$ cat config.mk
export PLATFORM = asap7
export DESIGN_NAME = request_arbiter_flat
export DESIGN_NICKNAME = d
export VERILOG_FILES = /design/src/rtl/request_arbiter_if.sv /design/src/rtl/request_arbiter.sv /design/src/flat_wrapper.sv
export SDC_FILE = /design/constraint.sdc
export NUM_CORES = 1
export LEC_CHECK = 0
export BUFFER_PORTS_ARGS = -buffer_cell BUFx2_ASAP7_75t_R
export CORE_MARGIN = 1.2
export CORE_UTILIZATION = 45
export CORNER = BC
export DETAILED_ROUTE_END_ITERATION = 16
export PLACE_DENSITY = 0.67
export SLEW_MARGIN = 30
export SYNTH_ARGS = -nofsm -noshare
export SYNTH_HDL_FRONTEND = slang
export SYNTH_SLANG_ARGS = --single-unit
$ cat constraint.sdc
# times in ps, capacitances in fF
create_clock -name clk -period 250 [get_ports clk]
set_input_delay 12.5 -clock clk [delete_from_list [all_inputs] [get_ports clk]]
set_output_delay 12.5 -clock clk [all_outputs]
set_load 5 [all_outputs]
$ cat src/rtl/request_arbiter_if.sv
// Request/grant bundle between the bus monitor, the arbiter and the service sequencer.
//   master: drives req_in, mask_wr, mask_data, grant_ready; observes grant/pending/mask/timeout
//   slave : the arbiter side (inputs and outputs mirrored)
interface request_arbiter_if;
    logic [7:0] req_in;
    logic       mask_wr;
    logic [7:0] mask_data;
    logic       grant_ready;
    logic       grant_valid;
    logic [3:0] grant_index;
    logic [7:0] pending;
    logic [7:0] mask;
    logic       timeout_err;

    modport master (
        output req_in, mask_wr, mask_data, grant_ready,
        input  grant_valid, grant_index, pending, mask, timeout_err
    );

    modport slave (
        input  req_in, mask_wr, mask_data, grant_ready,
        output grant_valid, grant_index, pending, mask, timeout_err
    );
endinterface

$ cat src/rtl/request_arbiter.sv
// Sticky, maskable 8-line priority arbiter with a valid/ready grant and an offer timeout.
//   clk, rst : clock and synchronous active-high reset
//   bus      : request_arbiter_if.slave
//              req_in/mask_wr/mask_data/grant_ready in; grant_valid, grant_index
//              ({1'b1, position} while valid, else 0), pending, mask, timeout_err out
module request_arbiter #(
    parameter int unsigned NUM_REQ = 8,
    parameter int unsigned TIMEOUT = 255,
    parameter int unsigned TMR_W   = 16
) (
    input  logic             clk,
    input  logic             rst,
    request_arbiter_if.slave bus
);
    localparam int unsigned IDX_W = 3;

    typedef enum logic [0:0] {IDLE, OFFER} state_t;

    state_t               state_q, state_d;
    logic [NUM_REQ-1:0]   req_s, req_q;
    logic [NUM_REQ-1:0]   pending_q, pending_d;
    logic [NUM_REQ-1:0]   mask_q, mask_d;
    logic [NUM_REQ-1:0]   rise, eligible, clr;
    logic [IDX_W-1:0]     sel;
    logic                 valid_q, valid_d;
    logic [IDX_W:0]       index_q, index_d;
    logic [TMR_W-1:0]     cnt_q, cnt_d;
    logic                 terr_q, terr_d;

    // Registers; req_in is sampled once before edge detection, so a rise
    // sampled at edge N lands in pending at edge N+1.
    always_ff @(posedge clk) begin
        if (rst) begin
            state_q   <= IDLE;
            req_s     <= '0;
            req_q     <= '0;
            pending_q <= '0;
            mask_q    <= '1;
            valid_q   <= 1'b0;
            index_q   <= '0;
            cnt_q     <= '0;
            terr_q    <= 1'b0;
        end else begin
            state_q   <= state_d;
            req_s     <= bus.req_in;
            req_q     <= req_s;
            pending_q <= pending_d;
            mask_q    <= mask_d;
            valid_q   <= valid_d;
            index_q   <= index_d;
            cnt_q     <= cnt_d;
            terr_q    <= terr_d;
        end
    end

    // Selection, next-state and next-output logic.
    always_comb begin
        state_d  = state_q;
        valid_d  = valid_q;
        index_d  = index_q;
        cnt_d    = cnt_q;
        terr_d   = 1'b0;
        clr      = '0;
        rise     = req_s & ~req_q;
        eligible = pending_q & mask_q;

        // Ascending scan: the highest set bit is the last one written.
        sel = '0;
        for (int i = 0; i < NUM_REQ; i++) begin
            if (eligible[i]) sel = IDX_W'(i);
        end

        case (state_q)
            IDLE: begin
                valid_d = 1'b0;
                index_d = '0;
                if (|eligible) begin
                    valid_d = 1'b1;
                    index_d = {1'b1, sel};
                    cnt_d   = '0;
                    state_d = OFFER;
                end
            end
            OFFER: begin
                // Index is frozen for the whole offer; no pre-emption, mask writes ignored.
                if (bus.grant_ready) begin
                    clr     = NUM_REQ'(1) << index_q[IDX_W-1:0];
                    valid_d = 1'b0;
                    index_d = '0;
                    state_d = IDLE;
                end else if (cnt_q == TMR_W'(TIMEOUT - 1)) begin
                    valid_d = 1'b0;
                    index_d = '0;
                    terr_d  = 1'b1;
                    state_d = IDLE;
                end else begin
                    cnt_d = cnt_q + TMR_W'(1);
                end
            end
            default: begin
                state_d = IDLE;
                valid_d = 1'b0;
                index_d = '0;
            end
        endcase

        // A new rise on the bit being accepted keeps it pending.
        pending_d = (pending_q & ~clr) | rise;
        mask_d    = bus.mask_wr ? bus.mask_data : mask_q;
    end

    assign bus.grant_valid = valid_q;
    assign bus.grant_index = index_q;
    assign bus.pending     = pending_q;
    assign bus.mask        = mask_q;
    assign bus.timeout_err = terr_q;
endmodule

$ cat src/flat_wrapper.sv
// flat-port wrapper written by rule: the top's interface ports become plain ports
module request_arbiter_flat 
#(
    parameter int unsigned NUM_REQ = 8,
    parameter int unsigned TIMEOUT = 255,
    parameter int unsigned TMR_W   = 16
)
  (clk, rst, bus_req_in, bus_mask_wr, bus_mask_data, bus_grant_ready, bus_grant_valid, bus_grant_index, bus_pending, bus_mask, bus_timeout_err);
  request_arbiter_if bus_i ();
  input  logic clk;
  input  logic rst;
  input wire logic [$bits(bus_i.req_in)-1:0] bus_req_in;
  input wire logic [$bits(bus_i.mask_wr)-1:0] bus_mask_wr;
  input wire logic [$bits(bus_i.mask_data)-1:0] bus_mask_data;
  input wire logic [$bits(bus_i.grant_ready)-1:0] bus_grant_ready;
  output wire logic [$bits(bus_i.grant_valid)-1:0] bus_grant_valid;
  output wire logic [$bits(bus_i.grant_index)-1:0] bus_grant_index;
  output wire logic [$bits(bus_i.pending)-1:0] bus_pending;
  output wire logic [$bits(bus_i.mask)-1:0] bus_mask;
  output wire logic [$bits(bus_i.timeout_err)-1:0] bus_timeout_err;
  assign bus_i.req_in = bus_req_in;
  assign bus_i.mask_wr = bus_mask_wr;
  assign bus_i.mask_data = bus_mask_data;
  assign bus_i.grant_ready = bus_grant_ready;
  assign bus_grant_valid = bus_i.grant_valid;
  assign bus_grant_index = bus_i.grant_index;
  assign bus_pending = bus_i.pending;
  assign bus_mask = bus_i.mask;
  assign bus_timeout_err = bus_i.timeout_err;
  request_arbiter #(.NUM_REQ(NUM_REQ), .TIMEOUT(TIMEOUT), .TMR_W(TMR_W)) u_core (.clk(clk), .rst(rst), .bus(bus_i));
endmodule
$ cat asap7_excerpts/config.mk
# From asap7/config.mk (excerpt)
# A value set with ?= is a default, which the design's own settings replace.
export DONT_USE_CELLS          = *x1p*_ASAP7* *xp*_ASAP7*
export DONT_USE_CELLS          += SDF* ICG*
export MIN_ROUTING_LAYER       ?= M2
export MIN_CLK_ROUTING_LAYER   ?= M4
export MAX_ROUTING_LAYER       ?= M7
$ cat asap7_excerpts/tech.lef
# From asap7/lef/asap7_tech_1x_201209.lef (excerpt)
LAYER M1
  TYPE ROUTING ;
  DIRECTION VERTICAL ;
  PITCH 0.036 ;
  WIDTH 0.018 ;
END M1
LAYER M2
  TYPE ROUTING ;
  DIRECTION HORIZONTAL ;
  WIDTH 0.018 ;
  PITCH 0.045 0.036 ;
END M2
LAYER M3
  TYPE ROUTING ;
  DIRECTION VERTICAL ;
  PITCH 0.036 ;
  WIDTH 0.018 ;
END M3
LAYER M4
  TYPE ROUTING ;
  DIRECTION HORIZONTAL ;
  PITCH 0.048 ;
  WIDTH 0.024 ;
END M4
LAYER M5
  TYPE ROUTING ;
  DIRECTION VERTICAL ;
  PITCH 0.048 ;
  WIDTH 0.024 ;
END M5
LAYER M6
  TYPE ROUTING ;
  DIRECTION HORIZONTAL ;
  PITCH 0.064 ;
  WIDTH 0.032 ;
END M6
LAYER M7
  TYPE ROUTING ;
  DIRECTION VERTICAL ;
  PITCH 0.064 ;
  WIDTH 0.032 ;
  TYPE ROUTING ;
  DIRECTION VERTICAL ;
END M7
# From asap7/lef/asap7sc7p5t_28_R_1x_220121a.lef (excerpt)
SITE asap7sc7p5t
  CLASS CORE ;
  SIZE 0.054 BY 0.270 ;
END asap7sc7p5t
$ cat asap7_excerpts/setRC.tcl
# From asap7/setRC.tcl (excerpt)
# Resistance in kohm and capacitance in fF, per um of wire. Final timing uses extracted values instead.
set_layer_rc -layer M2 -resistance 4.62311E-02 -capacitance 1.84542E-01
set_layer_rc -layer M3 -resistance 3.63251E-02 -capacitance 1.53955E-01
set_layer_rc -layer M4 -resistance 2.03083E-02 -capacitance 1.89434E-01
set_layer_rc -layer M5 -resistance 1.93005E-02 -capacitance 1.71593E-01
set_layer_rc -layer M6 -resistance 1.18619E-02 -capacitance 1.76146E-01
set_layer_rc -layer M7 -resistance 1.25311E-02 -capacitance 1.47030E-01
set_wire_rc -signal -resistance 3.23151E-02 -capacitance 1.73323E-01
set_wire_rc -clock -resistance 5.13971E-02 -capacitance 1.44549E-01
$ cat asap7_excerpts/cells.lib
/* Parts of the Liberty data used for synthesis and timing (excerpt, values as in the source). It
   holds, for a selection of cell families, the type with the most instances after synthesis of run
   1. It also covers part of the worst setup path after layout of run 1. Delay tables are given for
   some arcs of that path. Units and nominal conditions, the same in each file, are given once.
   Other cells, attributes and tables are omitted. */
/* asap7/lib/NLDM/asap7sc7p5t_INVBUF_RVT_FF_nldm_220122.lib.gz */
library (asap7sc7p5t_INVBUF_RVT_FF_nldm_211120) {
  delay_model : table_lookup;
  capacitive_load_unit (1,ff);
  leakage_power_unit : "1pW";
  time_unit : "1ps";
  voltage_unit : "1V";
  nom_temperature : 0;
  nom_voltage : 0.77;
  operating_conditions (PVT_0P77V_0C) {
    process : 1;
    temperature : 0;
    voltage : 0.77;
  }
  cell (INVx1_ASAP7_75t_R) {
    area : 0.04374;
    leakage_power () {
      value : 32.6162;
    }
    pin (Y) {
      direction : output;
      function : "!A";
    }
    pin (A) {
      direction : input;
      capacitance : 0.683716;
    }
  }
}
/* asap7/lib/NLDM/asap7sc7p5t_OA_RVT_FF_nldm_211120.lib.gz */
library (asap7sc7p5t_OA_RVT_FF_nldm_211120) {
  lu_table_template (delay_template_7x7_x1) {
    variable_1 : input_net_transition;
    variable_2 : total_output_net_capacitance;
  }
  cell (OAI21x1_ASAP7_75t_R) {
    area : 0.11664;
    pin (Y) {
      direction : output;
      function : "(!A1 * !A2) + (!B)";
      timing () {
        related_pin : "A1";
        timing_sense : negative_unate;
        timing_type : combinational;
        cell_rise (delay_template_7x7_x1) {
          index_1 ("5, 10, 20, 40, 80, 160, 320");
          index_2 ("0.72, 1.44, 2.88, 5.76, 11.52, 23.04, 46.08");
          values ( \
            "7.6241, 9.54004, 13.247, 20.5936, 35.1885, 64.3767, 122.719", \
            "9.12952, 11.0154, 14.7337, 22.0504, 36.7651, 65.9289, 124.215", \
            "11.6419, 13.9745, 17.9575, 25.3339, 39.8842, 68.9281, 127.262", \
            "15.0582, 18.0923, 23.2044, 31.831, 46.4458, 75.3441, 133.735", \
            "19.9028, 23.8258, 30.5066, 41.588, 58.9753, 88.3953, 146.111", \
            "27.3357, 32.2726, 40.6349, 55.1452, 78.124, 113.971, 172.629", \
            "39.0794, 45.3435, 56.0742, 74.0835, 104.022, 150.002, 223.298" \
          );
        }
      }
    }
    pin (A1) {
      direction : input;
      capacitance : 1.23921;
    }
    pin (A2) {
      direction : input;
      capacitance : 1.07892;
    }
    pin (B) {
      direction : input;
      capacitance : 1.37889;
    }
  }
}
/* asap7/lib/NLDM/asap7sc7p5t_SIMPLE_RVT_FF_nldm_211120.lib.gz */
library (asap7sc7p5t_SIMPLE_RVT_FF_nldm_250407) {
  lu_table_template (delay_template_7x7) {
    variable_1 : input_net_transition;
    variable_2 : total_output_net_capacitance;
  }
  cell (AND2x2_ASAP7_75t_R) {
    area : 0.08748;
    cell_leakage_power : 91.3895;
    leakage_power () {
      value : 91.3895;
    }
    pin (Y) {
      direction : output;
      function : "(A * B)";
    }
    pin (A) {
      direction : input;
      capacitance : 0.565527;
    }
    pin (B) {
      direction : input;
      capacitance : 0.577011;
    }
  }
  cell (AND3x1_ASAP7_75t_R) {
    area : 0.08748;
    pin (Y) {
      direction : output;
      function : "(A * B * C)";
      timing () {
        related_pin : "B";
        timing_sense : positive_unate;
        timing_type : combinational;
        cell_rise (delay_template_7x7) {
          index_1 ("5, 10, 20, 40, 80, 160, 320");
          index_2 ("0.72, 1.44, 2.88, 5.76, 11.52, 23.04, 46.08");
          values ( \
            "16.7725, 19.377, 23.8259, 31.8249, 47.072, 77.2787, 137.556", \
            "17.7186, 20.3156, 24.7689, 32.771, 48.0234, 78.2219, 138.515", \
            "19.5793, 22.1907, 26.653, 34.652, 49.9277, 80.1295, 140.418", \
            "22.2795, 24.9614, 29.5257, 37.6974, 53.023, 83.2383, 143.532", \
            "26.2325, 28.9676, 33.5729, 41.7565, 57.2065, 87.5833, 147.897", \
            "31.7725, 34.6854, 39.4779, 47.7063, 63.1082, 93.4879, 153.993", \
            "39.2848, 42.629, 47.7858, 56.3258, 71.9671, 102.407, 162.912" \
          );
        }
      }
    }
    pin (A) {
      direction : input;
      capacitance : 0.653322;
    }
    pin (B) {
      direction : input;
      capacitance : 0.612447;
    }
    pin (C) {
      direction : input;
      capacitance : 0.645417;
    }
  }
  cell (OR4x1_ASAP7_75t_R) {
    area : 0.10206;
    pin (Y) {
      direction : output;
      function : "(A) + (B) + (C) + (D)";
      timing () {
        related_pin : "D";
        timing_sense : positive_unate;
        timing_type : combinational;
        cell_fall (delay_template_7x7) {
          index_1 ("5, 10, 20, 40, 80, 160, 320");
          index_2 ("0.72, 1.44, 2.88, 5.76, 11.52, 23.04, 46.08");
          values ( \
            "25.4774, 28.3551, 33.0621, 40.9857, 55.1036, 82.0395, 135.341", \
            "26.2724, 29.148, 33.85, 41.7729, 55.8902, 82.8226, 136.125", \
            "27.7786, 30.6621, 35.3639, 43.2724, 57.4055, 84.3501, 137.654", \
            "30.1552, 33.0999, 37.8695, 45.8455, 59.9948, 86.9274, 140.229", \
            "33.5614, 36.5843, 41.473, 49.6212, 63.9987, 91.0379, 144.367", \
            "39.403, 42.5948, 47.7187, 56.1561, 70.6351, 97.8213, 151.307", \
            "50.4451, 53.9127, 59.4377, 68.282, 83.3181, 110.779, 164.325" \
          );
        }
      }
    }
    pin (A) {
      direction : input;
      capacitance : 0.65693;
    }
    pin (B) {
      direction : input;
      capacitance : 0.613645;
    }
    pin (C) {
      direction : input;
      capacitance : 0.612334;
    }
    pin (D) {
      direction : input;
      capacitance : 0.630443;
    }
  }
}
/* asap7/lib/NLDM/asap7sc7p5t_SEQ_RVT_FF_nldm_220123.lib */
library (asap7sc7p5t_SEQ_RVT_FF_nldm_220123) {
  cell (DFFHQNx1_ASAP7_75t_R) {
    area : 0.2916;
    leakage_power () {
      value : 150.698;
    }
    pin (QN) {
      direction : output;
      function : "IQN";
    }
    pin (CLK) {
      direction : input;
      capacitance : 0.52201;
    }
    pin (D) {
      direction : input;
      capacitance : 0.62135;
    }
    ff (IQN,IQNN) {
      clocked_on : "CLK";
      next_state : "!D";
    }
  }
}
# The excerpt's cells in the synthesized netlist of run 1

Instances and area:

| cell type                     | number | area (um2) |
|---|---|---|
| DFFHQNx1                      | 54     | 15.746 |
| INVx1                         | 27     | 1.181 |
| AND2x2                        | 17     | 1.487 |
| OAI21x1                       | 14     | 1.633 |
| AND3x1                        | 5      | 0.437 |
| OR4x1                         | 3      | 0.306 |
| types not in the excerpt (19) | 117    | 11.445 |
| total                         | 237    | 32.236 |

# Worst setup path after layout of run 1, arc by arc

With extracted wires. A load is pins plus wire; the timer also models wire resistance, so a delay can differ from the table's value at that load.

Path kind: reg-to-reg
Clock arrival at the launching flip-flop: 42.9 ps

Arcs:

| cell type | timing arc | edges        | input wire delay (ps) | input slew (ps) | load (fF) | cell delay (ps) |
|---|---|---|---|---|---|---|
| DFFHQNx1  | CLK -> QN  | rise -> fall | 0.0                   | 36.0            | 3.60      | 51.0 |
| OR4x1     | B -> Y     | fall -> fall | 0.2                   | 29.0            | 3.27      | 37.2 |
| OR4x1     | D -> Y     | fall -> fall | 0.2                   | 23.5            | 2.53      | 34.6 |
| OAI21x1   | A1 -> Y    | fall -> rise | 0.2                   | 19.7            | 4.50      | 21.9 |
| AO21x1    | A2 -> Y    | rise -> rise | 0.5                   | 33.3            | 7.15      | 35.3 |
| OR3x1     | B -> Y     | rise -> rise | 0.3                   | 47.2            | 0.74      | 17.5 |
| AND3x1    | B -> Y     | rise -> rise | 0.1                   | 7.7             | 0.69      | 17.2 |

Arrival time: 258.9 ps
Required time: 284.0 ps
Setup slack: 25.1 ps

==> summary.txt, run 1 <==
Final layout
  • Commonest cells after routing, fill and taps aside: 81 x BUFx2, 54 x DFFHQNx1, 27 x INVx1, 17 x AND2x2, 16 x OR3x1
  • Finished Layout Cells: around 370
  • Most common cell after layout, fill and taps aside: BUFx2
  • Layout Nets: 330
  • Share of layout cells above drive strength 1: between 40% and 50%
  • Area growth, synth to finish: 23.2%
  • Ant. Diodes: 0

Timing
  • Slew headroom: 70.9%
  • Least-Margin Pin Slew: approximately 93 ps
  • RSZ-0062 raised after global routing: false
  • Fmax: about 4.4 GHz
  • Period utilization: approximately nine tenths
  • Period minus WS final: between 200 and 250 ps
  • Final setup TNS: 0 ps
  • Final Hold Fails: 0
  • Clock skew: 4.85 ps
  • Final setup fails: 0
  • Max-slew violation count: 0

Global routing
  • Total track usage: roughly 5.7%
  • Grt ovf: 0
  • Pin count of the biggest net entering global routing: 22
  • Vias in the first global route: roughly 2100
  • First-pass GRT wire length: approximately 900 um

Synth
  • Dominant cell type by area after synthesis: DFFHQNx1
  • Post-synthesis instance area: 32.2 um2
  • Yosys cell types: 25
  • Register area share after synthesis: between 40 and 50%
  • Syn Area/Cell: about 0.14 um2
  • FF+latch count, synth: 54
  • Post-Synthesis Cells: approximately 240
  • Ys Warns: 1
  • Leading post-synthesis cells by cell area: DFFHQNx1 49%, OAI21x1 5.1%, AND2x2 4.6%, OR3x1 4.3%, AO21x1 3.8%
  • Post-synth top area share: between 40% and 50%
  • Mapped Nets: around 260

Place
  • # placed instances: 328
  • Port Buffers: 41
  • Final GP Congestion: roughly 0.54
  • Hpwl dp: ~400 um

Critical path
  • Slowest stage cell, crit path: DFFHQNx1
  • Crit. End Element: register
  • CP arrival: between 200 and 300 ps
  • Crit path top cell by count: OR4x1
  • Crit path cell chain: OR4x1 -> OR4x1 -> OAI21x1 -> AO21x1 -> OR3x1 -> AND3x1
  • WS Path Type: register to register
  • Startpoint types: register
  • Largest stage delay on the critical path: 51 ps
  • Critical path required time: around 280 ps
  • Worst reg-to-reg path cell count: 6
  • CP Max Fanout: 7

Floorplanning
  • Die H: around 11 um
  • Die width: between 10 and 15 um
  • Core region area: between 60 and 70 um2
  • # rows: 30
  • Starting density of the core: 47.5%
  • IO Count: 42
  • Die area: between 100 and 150 um2

Route
  • M4 wire length: ~36 um
  • Vias per cell: 5.95
  • M3 WL post-DR: roughly 240 um
  • DRC Markers: 0
  • Detail Route Antenna Nets: 0
  • Wire length per cell: about 1.5 um
  • Total number of vias: between 2000 and 2500
  • Drt pass-1 iters: 3
  • Final wirelength: 544 um
  • Wl on M2: between 200 and 300 um
  • Highest Signal Layer: M5
  • Iter 0 DRT Violations: 17

Clocking
  • Clock transition at path regs: roughly 37 ps
  • CTS Sinks: 54
  • Worst-skew pair later-pin latency: around 44 ps
  • CTS max path bufs: 2
  • Htree depth: 2
  • Post-CTS Setup Bufs: 0
  • TritonCTS clock tree: built
  • Root buffer cell: BUFx2
  • CTS buffer count: 5

Power and ir drop
  • P per Cell Area: about 17000 mW/mm2
  • VDD IR max: roughly 0.0037 V
  • Leakage power: ~0.024 uW

Run status
  • Status: completed

Hold path
  • Hold Path Class: primary input to register
  • Worst hold stages: 4

Run
  • Max-cap viol count: 0
-- synth_stat cells --
library cell / n
DFFHQNx1: 54
INVx1: 27
AND2x2: 17
OR3x1: 16
AO21x1: 14
NOR2x1: 14
OAI21x1: 14
NAND2x1: 13
OR2x2: 13
AO32x1: 9
BUFx2: 9
OA211x2: 6
AND3x1: 5
OAI22x1: 5
OA21x2: 4
AOI21x1: 3
OR4x1: 3
OR5x1: 3
BUFx6f: 2
AO21x2: 1
AO22x1: 1
BUFx3: 1
OA22x2: 1
XNOR2x2: 1
XOR2x2: 1
-- metrics by stage --
stage / hold WS, ps / area (um2) / power [uW] / setup slack, ps / utilization (%)
final: 4.95 / 39.7 / 688 / 25.1 / 58.6
after global routing: 2.19 / 39.7 / 707 / 18.3 / 58.6
after CTS: 4.31 / 39.7 / 692 / 25.6 / 58.6
after detailed placement: 26.3 / 36.1 / 484 / 28.3 / 53.3
after global placement: 26.2 / 36.1 / 483 / 30.7 / 53.3
after floorplan: 14.7 / 32.2 / 459 / 31.7 / -
-- worst max-delay path, delay by kind of cell, from the launching register on --
kind / cells / cell delay (ps)
DFF: 1 / 51
AOI/OAI and AO/OA: 2 / 57
and+or+nand+nor: 4 / 106
-- final cells by class --
type                            count  area, um2
Clock buffer                        7      0.919
Clock inverter                      1      0.117
Fill cell                         370       28.1
Inverter                           27       1.18
Multi-Input combinational cell    144       14.3
Sequential cell                    54       15.7
Tap cell                           60       1.75
Timing Repair Buffer               78       5.72
-- power by group --
part | switching, uW | leakage [uW] | internal [uW]
Clock | 110 | 0.000859 | 94.9
Combinational | 65.1 | 0.0141 | 57.6
Sequential | 16.9 | 0.00854 | 343
Total | 192 | 0.0235 | 496
-- state kept, by name, summed over array words and instances (netlist names) --
register                count
u_core.bus.grant_valid      1
u_core.bus.pending          8
u_core.req_q                8
u_core.req_s                8
u_core.bus.grant_index      3
u_core.bus.timeout_err      1
u_core.cnt_q               16
u_core.state_q              1
u_core.bus.mask             8
-- metal layers --
| metal | global-route usage [%] | up-vias |
|---|---|---|
| M7 | 0 | - |
| M3 | 10.3 | 75 |
| M5 | 1.79 | 0 |
| M2 | 13.5 | 1168 |
| M6 | 0 | 0 |
| M1 | - | 942 |
| M4 | 2.26 | 24 |
-- path summary, 6_finish.rpt --
| path | start | end | slack [ps] |
|---|---|---|---|
| max | u_core.cnt_q[5]$_SDFFE_PP0P_ | u_core.cnt_q[15]$_SDFFE_PP0P_ | 25 |
| min | bus_mask_data[6] | u_core.bus.mask[6]$_SDFFE_PP1P_ | 5 |
| max reg2reg | u_core.cnt_q[5]$_SDFFE_PP0P_ | u_core.cnt_q[15]$_SDFFE_PP0P_ | 25 |
| min reg2reg | u_core.req_q[6]$_SDFF_PP0_ | u_core.bus.pending[6]$_SDFF_PP0_ | 35 |
-- what timing repair did --
item,CTS,global route
resized for setup,0,0
hold buffers,35,0
hold endpoints to repair,22,0
endpoints found under the setup margin,0,0
-- logic make-up after synthesis --
kind of cell	Yosys count	synth area share, %
DFF	54	48.8
buffers and inverters	39	6.87
and+or+nand+nor	84	23.2
xor gates and xnor gates	2	0.995
AOI/OAI and AO/OA	58	20.1
No activity file was read; power rests on OpenSTA's default activity.
==> inputs of run 2 (changes only) <==
CORE_ASPECT_RATIO = 1.4   (was unset)
==> run 2 against run 1 <==
Against the previous run:
- global-route usage is 0.24 points higher
- clock-buffer cell count stayed put
- cell count is 1.9% higher
- sequential cell count stayed put
- total power is 5.7% lower
- design area is 0.70% lower
- wire length is 0.74% higher
- sequential power hardly changed
- critical path type unchanged
- largest cell class unchanged
- largest power group unchanged
==> summary.txt, run 2 (same netlist as run 1, synthesis figures left out) <==
Global routing
  • Total track usage: 5.94% (+0.24 points)
  • Vias in the first global route: 2226 (+7.7%)
  • First-pass GRT wire length: 917 um (+1.7%)
  • Pin count of the biggest net entering global routing: 22 (unchanged)
  • Grt ovf: 0 (unchanged)

Run
  • Max-cap viol count: 0 (unchanged)

Final layout
  • Commonest cells after routing, fill and taps aside: 77 x BUFx2, 54 x DFFHQNx1, 27 x INVx1, 17 x AND2x2, 16 x OR3x1
  • Area growth, synth to finish: 22.3%
  • Most flop-heavy register: u_core.cnt_q
  • Most common cell after layout, fill and taps aside: BUFx2
  • Max FFs per register: 16 (unchanged)
  • Ant. Diodes: 0 (unchanged)
  • Layout Nets: 325 (-1.5%)
  • Share of layout cells above drive strength 1: 40.8% (-0.95 points)
  • Fin area: 39.4 um2 (-0.70%)

Route
  • Wire length per cell: 1.45 um (-1.1%)
  • Final wirelength: 548 um (+0.74%)
  • Detail Route Antenna Nets: 0 (unchanged)
  • Iter 0 DRT Violations: 49 (+32)
  • DRC Markers: 0 (unchanged)
  • Vias per cell: 5.85 (-1.8%)
  • Total number of vias: 2211 (+0.091%)
  • Drt pass-1 iters: 2 (-1)

Hold path
  • Hold Crit Start: bus_req_in[2]
  • Hold EP: u_core.req_s[2]$_SDFF_PP0_
  • Hold Path Class: primary input to register
  • Worst hold stages: 4 (unchanged)

Run status
  • Status: completed

Clocking
  • Clock transition at path regs: 35 ps (-2 ps)
  • Post-CTS Setup Bufs: 0 (unchanged)
  • Worst-skew pair later-pin latency: 43 ps (about the same)
  • Htree depth: 2 (unchanged)
  • # hold bufs at CTS: 26 (-26%)
  • TritonCTS clock tree: built
  • CTS max path bufs: 2 (unchanged)
  • CTS Sinks: 54 (unchanged)
  • Root buffer cell: BUFx2
  • Post-cts resize count: 0 (unchanged)
  • CTS buffer count: 5 (unchanged)

Floorplanning
  • Die H: 12.4 um (+14%)
  • Die width: 9.55 um (-12%)
  • Starting density of the core: 46.9% (-0.67 points)
  • # rows: 36 (+20%)
  • IO Count: 42 (unchanged)
  • Die area: 119 um2 (+0.50%)
  • Core region area: 68.8 um2 (+1.4%)

Power and ir drop
  • Total power: 648 uW (-5.7%)
  • VDD IR max: 0.00388 V (+5.7%)
  • P per Cell Area: 16400 mW/mm2 (-5.1%)
  • Leakage power: 0.0230 uW (-2.2%)

Place
  • Placed cell areas: 36.5 um2 (+0.97%)
  • Hpwl dp: 418 um (+4.6%)
  • Port Buffers: 41 (unchanged)
  • Final GP Congestion: 0.540 (+0.11%)

Critical path
  • Startpoint types: register
  • Crit. End Element: register
  • Crit path max-delay family: simple AND/OR/NAND/NOR gates
  • Worst reg-to-reg path cell count: 6 (unchanged)
  • Largest stage delay on the critical path: 50 ps (about the same)
  • Crit path top cell by count: OR4x1
  • Slowest stage cell, crit path: DFFHQNx1
  • CP Max Fanout: 7 (unchanged)
  • Critical path required time: 284 ps (about the same)
  • Crit path cell chain: OR4x1 -> OR4x1 -> OAI21x1 -> AO21x1 -> OR3x1 -> AND3x1
  • CP arrival: 259 ps (about the same)
  • FF-to-FF End: u_core.cnt_q[15]$_SDFFE_PP0P_
  • WS Path Type: register to register
  • R2R setup slack: 25 ps (about the same)
  • FF-to-FF Start: u_core.cnt_q[5]$_SDFFE_PP0P_
  • WP buf/inv: 0 (unchanged)

Timing
  • Final setup fails: 0 (unchanged)
  • Period minus WS final: 225 ps (+0.195 ps)
  • Hold_ws: 2.14 ps (-2.82 ps)
  • Slew headroom: 70.7% (-0.21 points)
  • Max-slew violation count: 0 (unchanged)
  • RSZ-0062 raised after global routing: false
  • Least-Margin Pin Slew: 93.8 ps (+0.677 ps)
  • Clock skew: 4.10 ps (-0.746 ps)
  • Fmax: 4.44 GHz (about the same)
  • Period utilization: 90.0% (about the same)
  • Final Hold Fails: 0 (unchanged)
  • Final setup TNS: 0 ps (unchanged)
-- run 2: cell count changes in the layout (fill, tap and decap cells not counted) --
cell / previous run / this run
INVx5: 0 / 1
BUFx24: 1 / 0
BUFx12: 0 / 1
BUFx2: 81 / 77
INVx6: 1 / 0
BUFx4f: 1 / 0
-- run 2: report_power, final --
group / switching [uW] / internal, uW / total [uW]
sequential: 17.2 / 343 / 360
combinational: 64.8 / 56.3 / 121
clock: 103 / 63.6 / 167
total: 185 / 463 / 648
-- run 2: worst max-delay path by stage --
stage | startpoint | endpoint | slack, ps | depth (start not counted)
after floorplan | u_core.cnt_q[4]$_SDFFE_PP0P_ | u_core.cnt_q[8]$_SDFFE_PP0P_ | 32 | 8
after global placement | u_core.cnt_q[5]$_SDFFE_PP0P_ | u_core.cnt_q[15]$_SDFFE_PP0P_ | 30 | 6
after detailed placement | u_core.cnt_q[5]$_SDFFE_PP0P_ | u_core.cnt_q[15]$_SDFFE_PP0P_ | 28 | 6
after CTS | u_core.cnt_q[5]$_SDFFE_PP0P_ | u_core.cnt_q[15]$_SDFFE_PP0P_ | 26 | 6
after global routing | u_core.cnt_q[5]$_SDFFE_PP0P_ | u_core.cnt_q[15]$_SDFFE_PP0P_ | 18 | 6
final | u_core.cnt_q[5]$_SDFFE_PP0P_ | u_core.cnt_q[15]$_SDFFE_PP0P_ | 25 | 6
-- run 2: per-stage QoR --
stage	setup WS, ps	utilization [%]	cells
4_1_cts	26.3	56.9	374
3_3_place_gp	30.2	53.0	340
3_5_place_dp	28.2	53.0	340
6_report	24.9	57.3	378
2_1_floorplan	31.7	-	237
5_1_grt	18.1	57.3	378
-- run 2: tightest hold or removal path: cells and delay by family --
kind                   cells  cell delay [ps]
buffers and inverters      3               34
AND/OR/NAND/NOR            1               13
-- run 2: layer usage --
layer | global-route usage, % | vias to the layer above | routed length, um
M1 | - | 932 | -
M2 | 11.9 | 1178 | 206
M3 | 12.5 | 71 | 284
M4 | 1.75 | 30 | 29
M5 | 2.68 | 0 | 28
M6 | 0 | 0 | 0
M7 | 0 | - | 0
-- run 2: area by class of cell --
type,instances,area [um2]
fillers,393,29.3
flip-flops and latches,54,15.7
multi-input cells,144,14.3
repair buffers,73,5.35
well taps,72,2.10
inverters,27,1.18
clock buffers,7,0.671
clock inverters,1,0.102
==> inputs of run 3 (changes only) <==
clock period = 270 ps   (was 250 ps; I/O delays follow)
==> run 3 against run 2 <==
Against the previous run:
- clock-buffer cell count up 1
- wire length is 2.6% higher
- utilization is 0.34 points higher
- combinational power shrank 7%
==> summary.txt, run 3 (same netlist as run 1, synthesis figures left out) <==
Final layout
  • Layout Nets: 323 (-0.62%)
  • Most flop-heavy register: u_core.cnt_q
  • Share of layout cells above drive strength 1: 40.5% (-0.39 points)
  • Commonest cells after routing, fill and taps aside: 74 x BUFx2, 54 x DFFHQNx1, 27 x INVx1, 17 x AND2x2, 16 x OR3x1
  • Fillers: 381 (-3.1%)
  • Ant. Diodes: 0 (unchanged)
  • Most common cell after layout, fill and taps aside: BUFx2
  • Area growth, synth to finish: 23.0%
  • Max FFs per register: 16 (unchanged)

Critical path
  • CP arrival: 259 ps (about the same)
  • Crit. End Element: register
  • Crit path max-delay family: simple AND/OR/NAND/NOR gates
  • R2R setup slack: 45 ps (+20 ps)
  • FF-to-FF Start: u_core.cnt_q[5]$_SDFFE_PP0P_
  • WS Path Type: register to register
  • Largest stage delay on the critical path: 50 ps (about the same)
  • Worst reg-to-reg path cell count: 6 (unchanged)
  • Crit path top cell by count: OR4x1
  • Crit path cell chain: OR4x1 -> OR4x1 -> OAI21x1 -> AO21x1 -> OR3x1 -> AND3x1
  • CP Max Fanout: 7 (unchanged)
  • Critical path required time: 304 ps (+20 ps)
  • FF-to-FF End: u_core.cnt_q[15]$_SDFFE_PP0P_
  • Stages on the worst setup path: 6 (unchanged)
  • Slowest stage cell, crit path: DFFHQNx1
  • WP buf/inv: 0 (unchanged)
  • Startpoint types: register

Hold path
  • Worst hold stages: 4 (unchanged)
  • Hold Path Class: primary input to register
  • Hold Crit Start: bus_req_in[1]
  • Hold EP: u_core.req_s[1]$_SDFF_PP0_

Timing
  • Hold_ws: 2.64 ps (+0.503 ps)
  • Final setup TNS: 0 ps (unchanged)
  • Clock skew: 4.20 ps (+0.0998 ps)
  • Least-Margin Pin Slew: 93.5 ps (-0.331 ps)
  • Slew headroom: 70.8% (+0.10 points)
  • RSZ-0062 raised after global routing: false
  • Period minus WS final: 225 ps (+0.191 ps)
  • Period utilization: 83.4% (-6.6 points)
  • Fmax: 4.44 GHz (about the same)
  • Max-slew violation count: 0 (unchanged)
  • Final Hold Fails: 0 (unchanged)
  • Final setup fails: 0 (unchanged)

Floorplanning
  • Starting density of the core: 46.9% (unchanged)
  • Core region area: 68.8 um2 (unchanged)
  • Die area: 119 um2 (unchanged)
  • Die H: 12.4 um (unchanged)
  • # rows: 36 (unchanged)
  • IO Count: 42 (unchanged)
  • Die width: 9.55 um (unchanged)

Route
  • Detail Route Antenna Nets: 0 (unchanged)
  • Wire length per cell: 1.49 um (+3.1%)
  • M3 WL post-DR: 288 um (+1.4%)
  • Final wirelength: 562 um (+2.6%)
  • DRC Markers: 0 (unchanged)
  • M4 wire length: 39 um (+34%)
  • Wl on M2: 201 um (-2.4%)
  • Drt pass-1 iters: 4 (+2)
  • Total number of vias: 2196 (-0.68%)
  • Vias per cell: 5.84 (-0.15%)
  • Iter 0 DRT Violations: 48 (-2.0%)

Power and ir drop
  • Leakage power: 0.0233 uW (+1.4%)
  • P per Cell Area: 16400 mW/mm2 (about the same)
  • VDD IR max: 0.00446 V (+15%)

Clocking
  • CTS max path bufs: 2 (unchanged)
  • TritonCTS clock tree: built
  • Root buffer cell: BUFx2
  • CTS buffer count: 5 (unchanged)
  • Worst-skew pair later-pin latency: 43 ps (about the same)
  • Clock transition at path regs: 35 ps (about the same)
  • Htree depth: 2 (unchanged)
  • CTS Sinks: 54 (unchanged)
  • Post-cts resize count: 0 (unchanged)

Place
  • Hpwl dp: 418 um (about the same)
  • Port Buffers: 41 (unchanged)
  • Final GP Congestion: 0.543 (+0.46%)

Run
  • Max-cap viol count: 0 (unchanged)

Global routing
  • First-pass GRT wire length: 938 um (+2.3%)
  • Total track usage: 6.14% (+0.20 points)
  • Grt ovf: 0 (unchanged)
  • Vias in the first global route: 2252 (+1.2%)
  • Pin count of the biggest net entering global routing: 22 (unchanged)

Run status
  • Status: completed
run 3: how the worst max path moves through the flow:
stage | start | to | slack (ps)
floorplan | u_core.cnt_q[4]$_SDFFE_PP0P_ | u_core.cnt_q[8]$_SDFFE_PP0P_ | 52
finish | u_core.cnt_q[5]$_SDFFE_PP0P_ | u_core.cnt_q[15]$_SDFFE_PP0P_ | 45
CTS | u_core.cnt_q[5]$_SDFFE_PP0P_ | u_core.cnt_q[15]$_SDFFE_PP0P_ | 45
global placement | u_core.cnt_q[5]$_SDFFE_PP0P_ | u_core.cnt_q[15]$_SDFFE_PP0P_ | 50
global route | u_core.cnt_q[5]$_SDFFE_PP0P_ | u_core.cnt_q[15]$_SDFFE_PP0P_ | 38
detailed placement | u_core.cnt_q[5]$_SDFFE_PP0P_ | u_core.cnt_q[15]$_SDFFE_PP0P_ | 49
run 3: where the power goes:
| part | switching (uW) | total, uW | leakage (uW) | internal (uW) |
|---|---|---|---|---|
| registers | 15.9 | 334 | 0.00854 | 318 |
| logic | 60.1 | 112 | 0.0138 | 51.7 |
| clock network | 97.0 | 206 | 0.000989 | 109 |
| total | 173 | 651 | 0.0233 | 478 |
run 3: what timing repair did:
action,in CTS,in global routing
hold buffers,26,2
hold endpoints to repair,17,2
setup buffers,0,0
run 3: routing by layer:
metal	global-route usage, %	part of all wire [%]	vias up
M5	2.50	5.7	0
M6	0	0	0
M1	-	-	928
M4	2.00	6.9	28
M7	0	0	-
M2	11.9	36	1151
M3	13.4	51	89
run 3: area by class of cell:
class,count,area [um2],area share (%)
clock buffer,8,1.15,2.90
inverter,27,1.18,2.98
multi-input combinational,144,14.3,36.0
sequential,54,15.7,39.7
tap,72,2.10,5.29
timing repair buffer,71,5.21,13.1
run 3: per-stage QoR:
stage / setup slack [ps] / instance area (um2) / std cells / total power [uW] / utilization, %
floorplan: 51.7 / 32.2 / 237 / 425 / -
global placement: 50.2 / 36.5 / 340 / 448 / 53.0
detailed placement: 48.6 / 36.5 / 340 / 448 / 53.0
CTS: 45.2 / 39.5 / 374 / 655 / 57.5
global route: 37.7 / 39.7 / 376 / 669 / 57.7
finish: 44.7 / 39.7 / 376 / 651 / 57.7
run 3: worst min-delay path: stages:
cell and delay, ps:
BUFx2 10, BUFx2 12, BUFx2 12, AND2x2 13
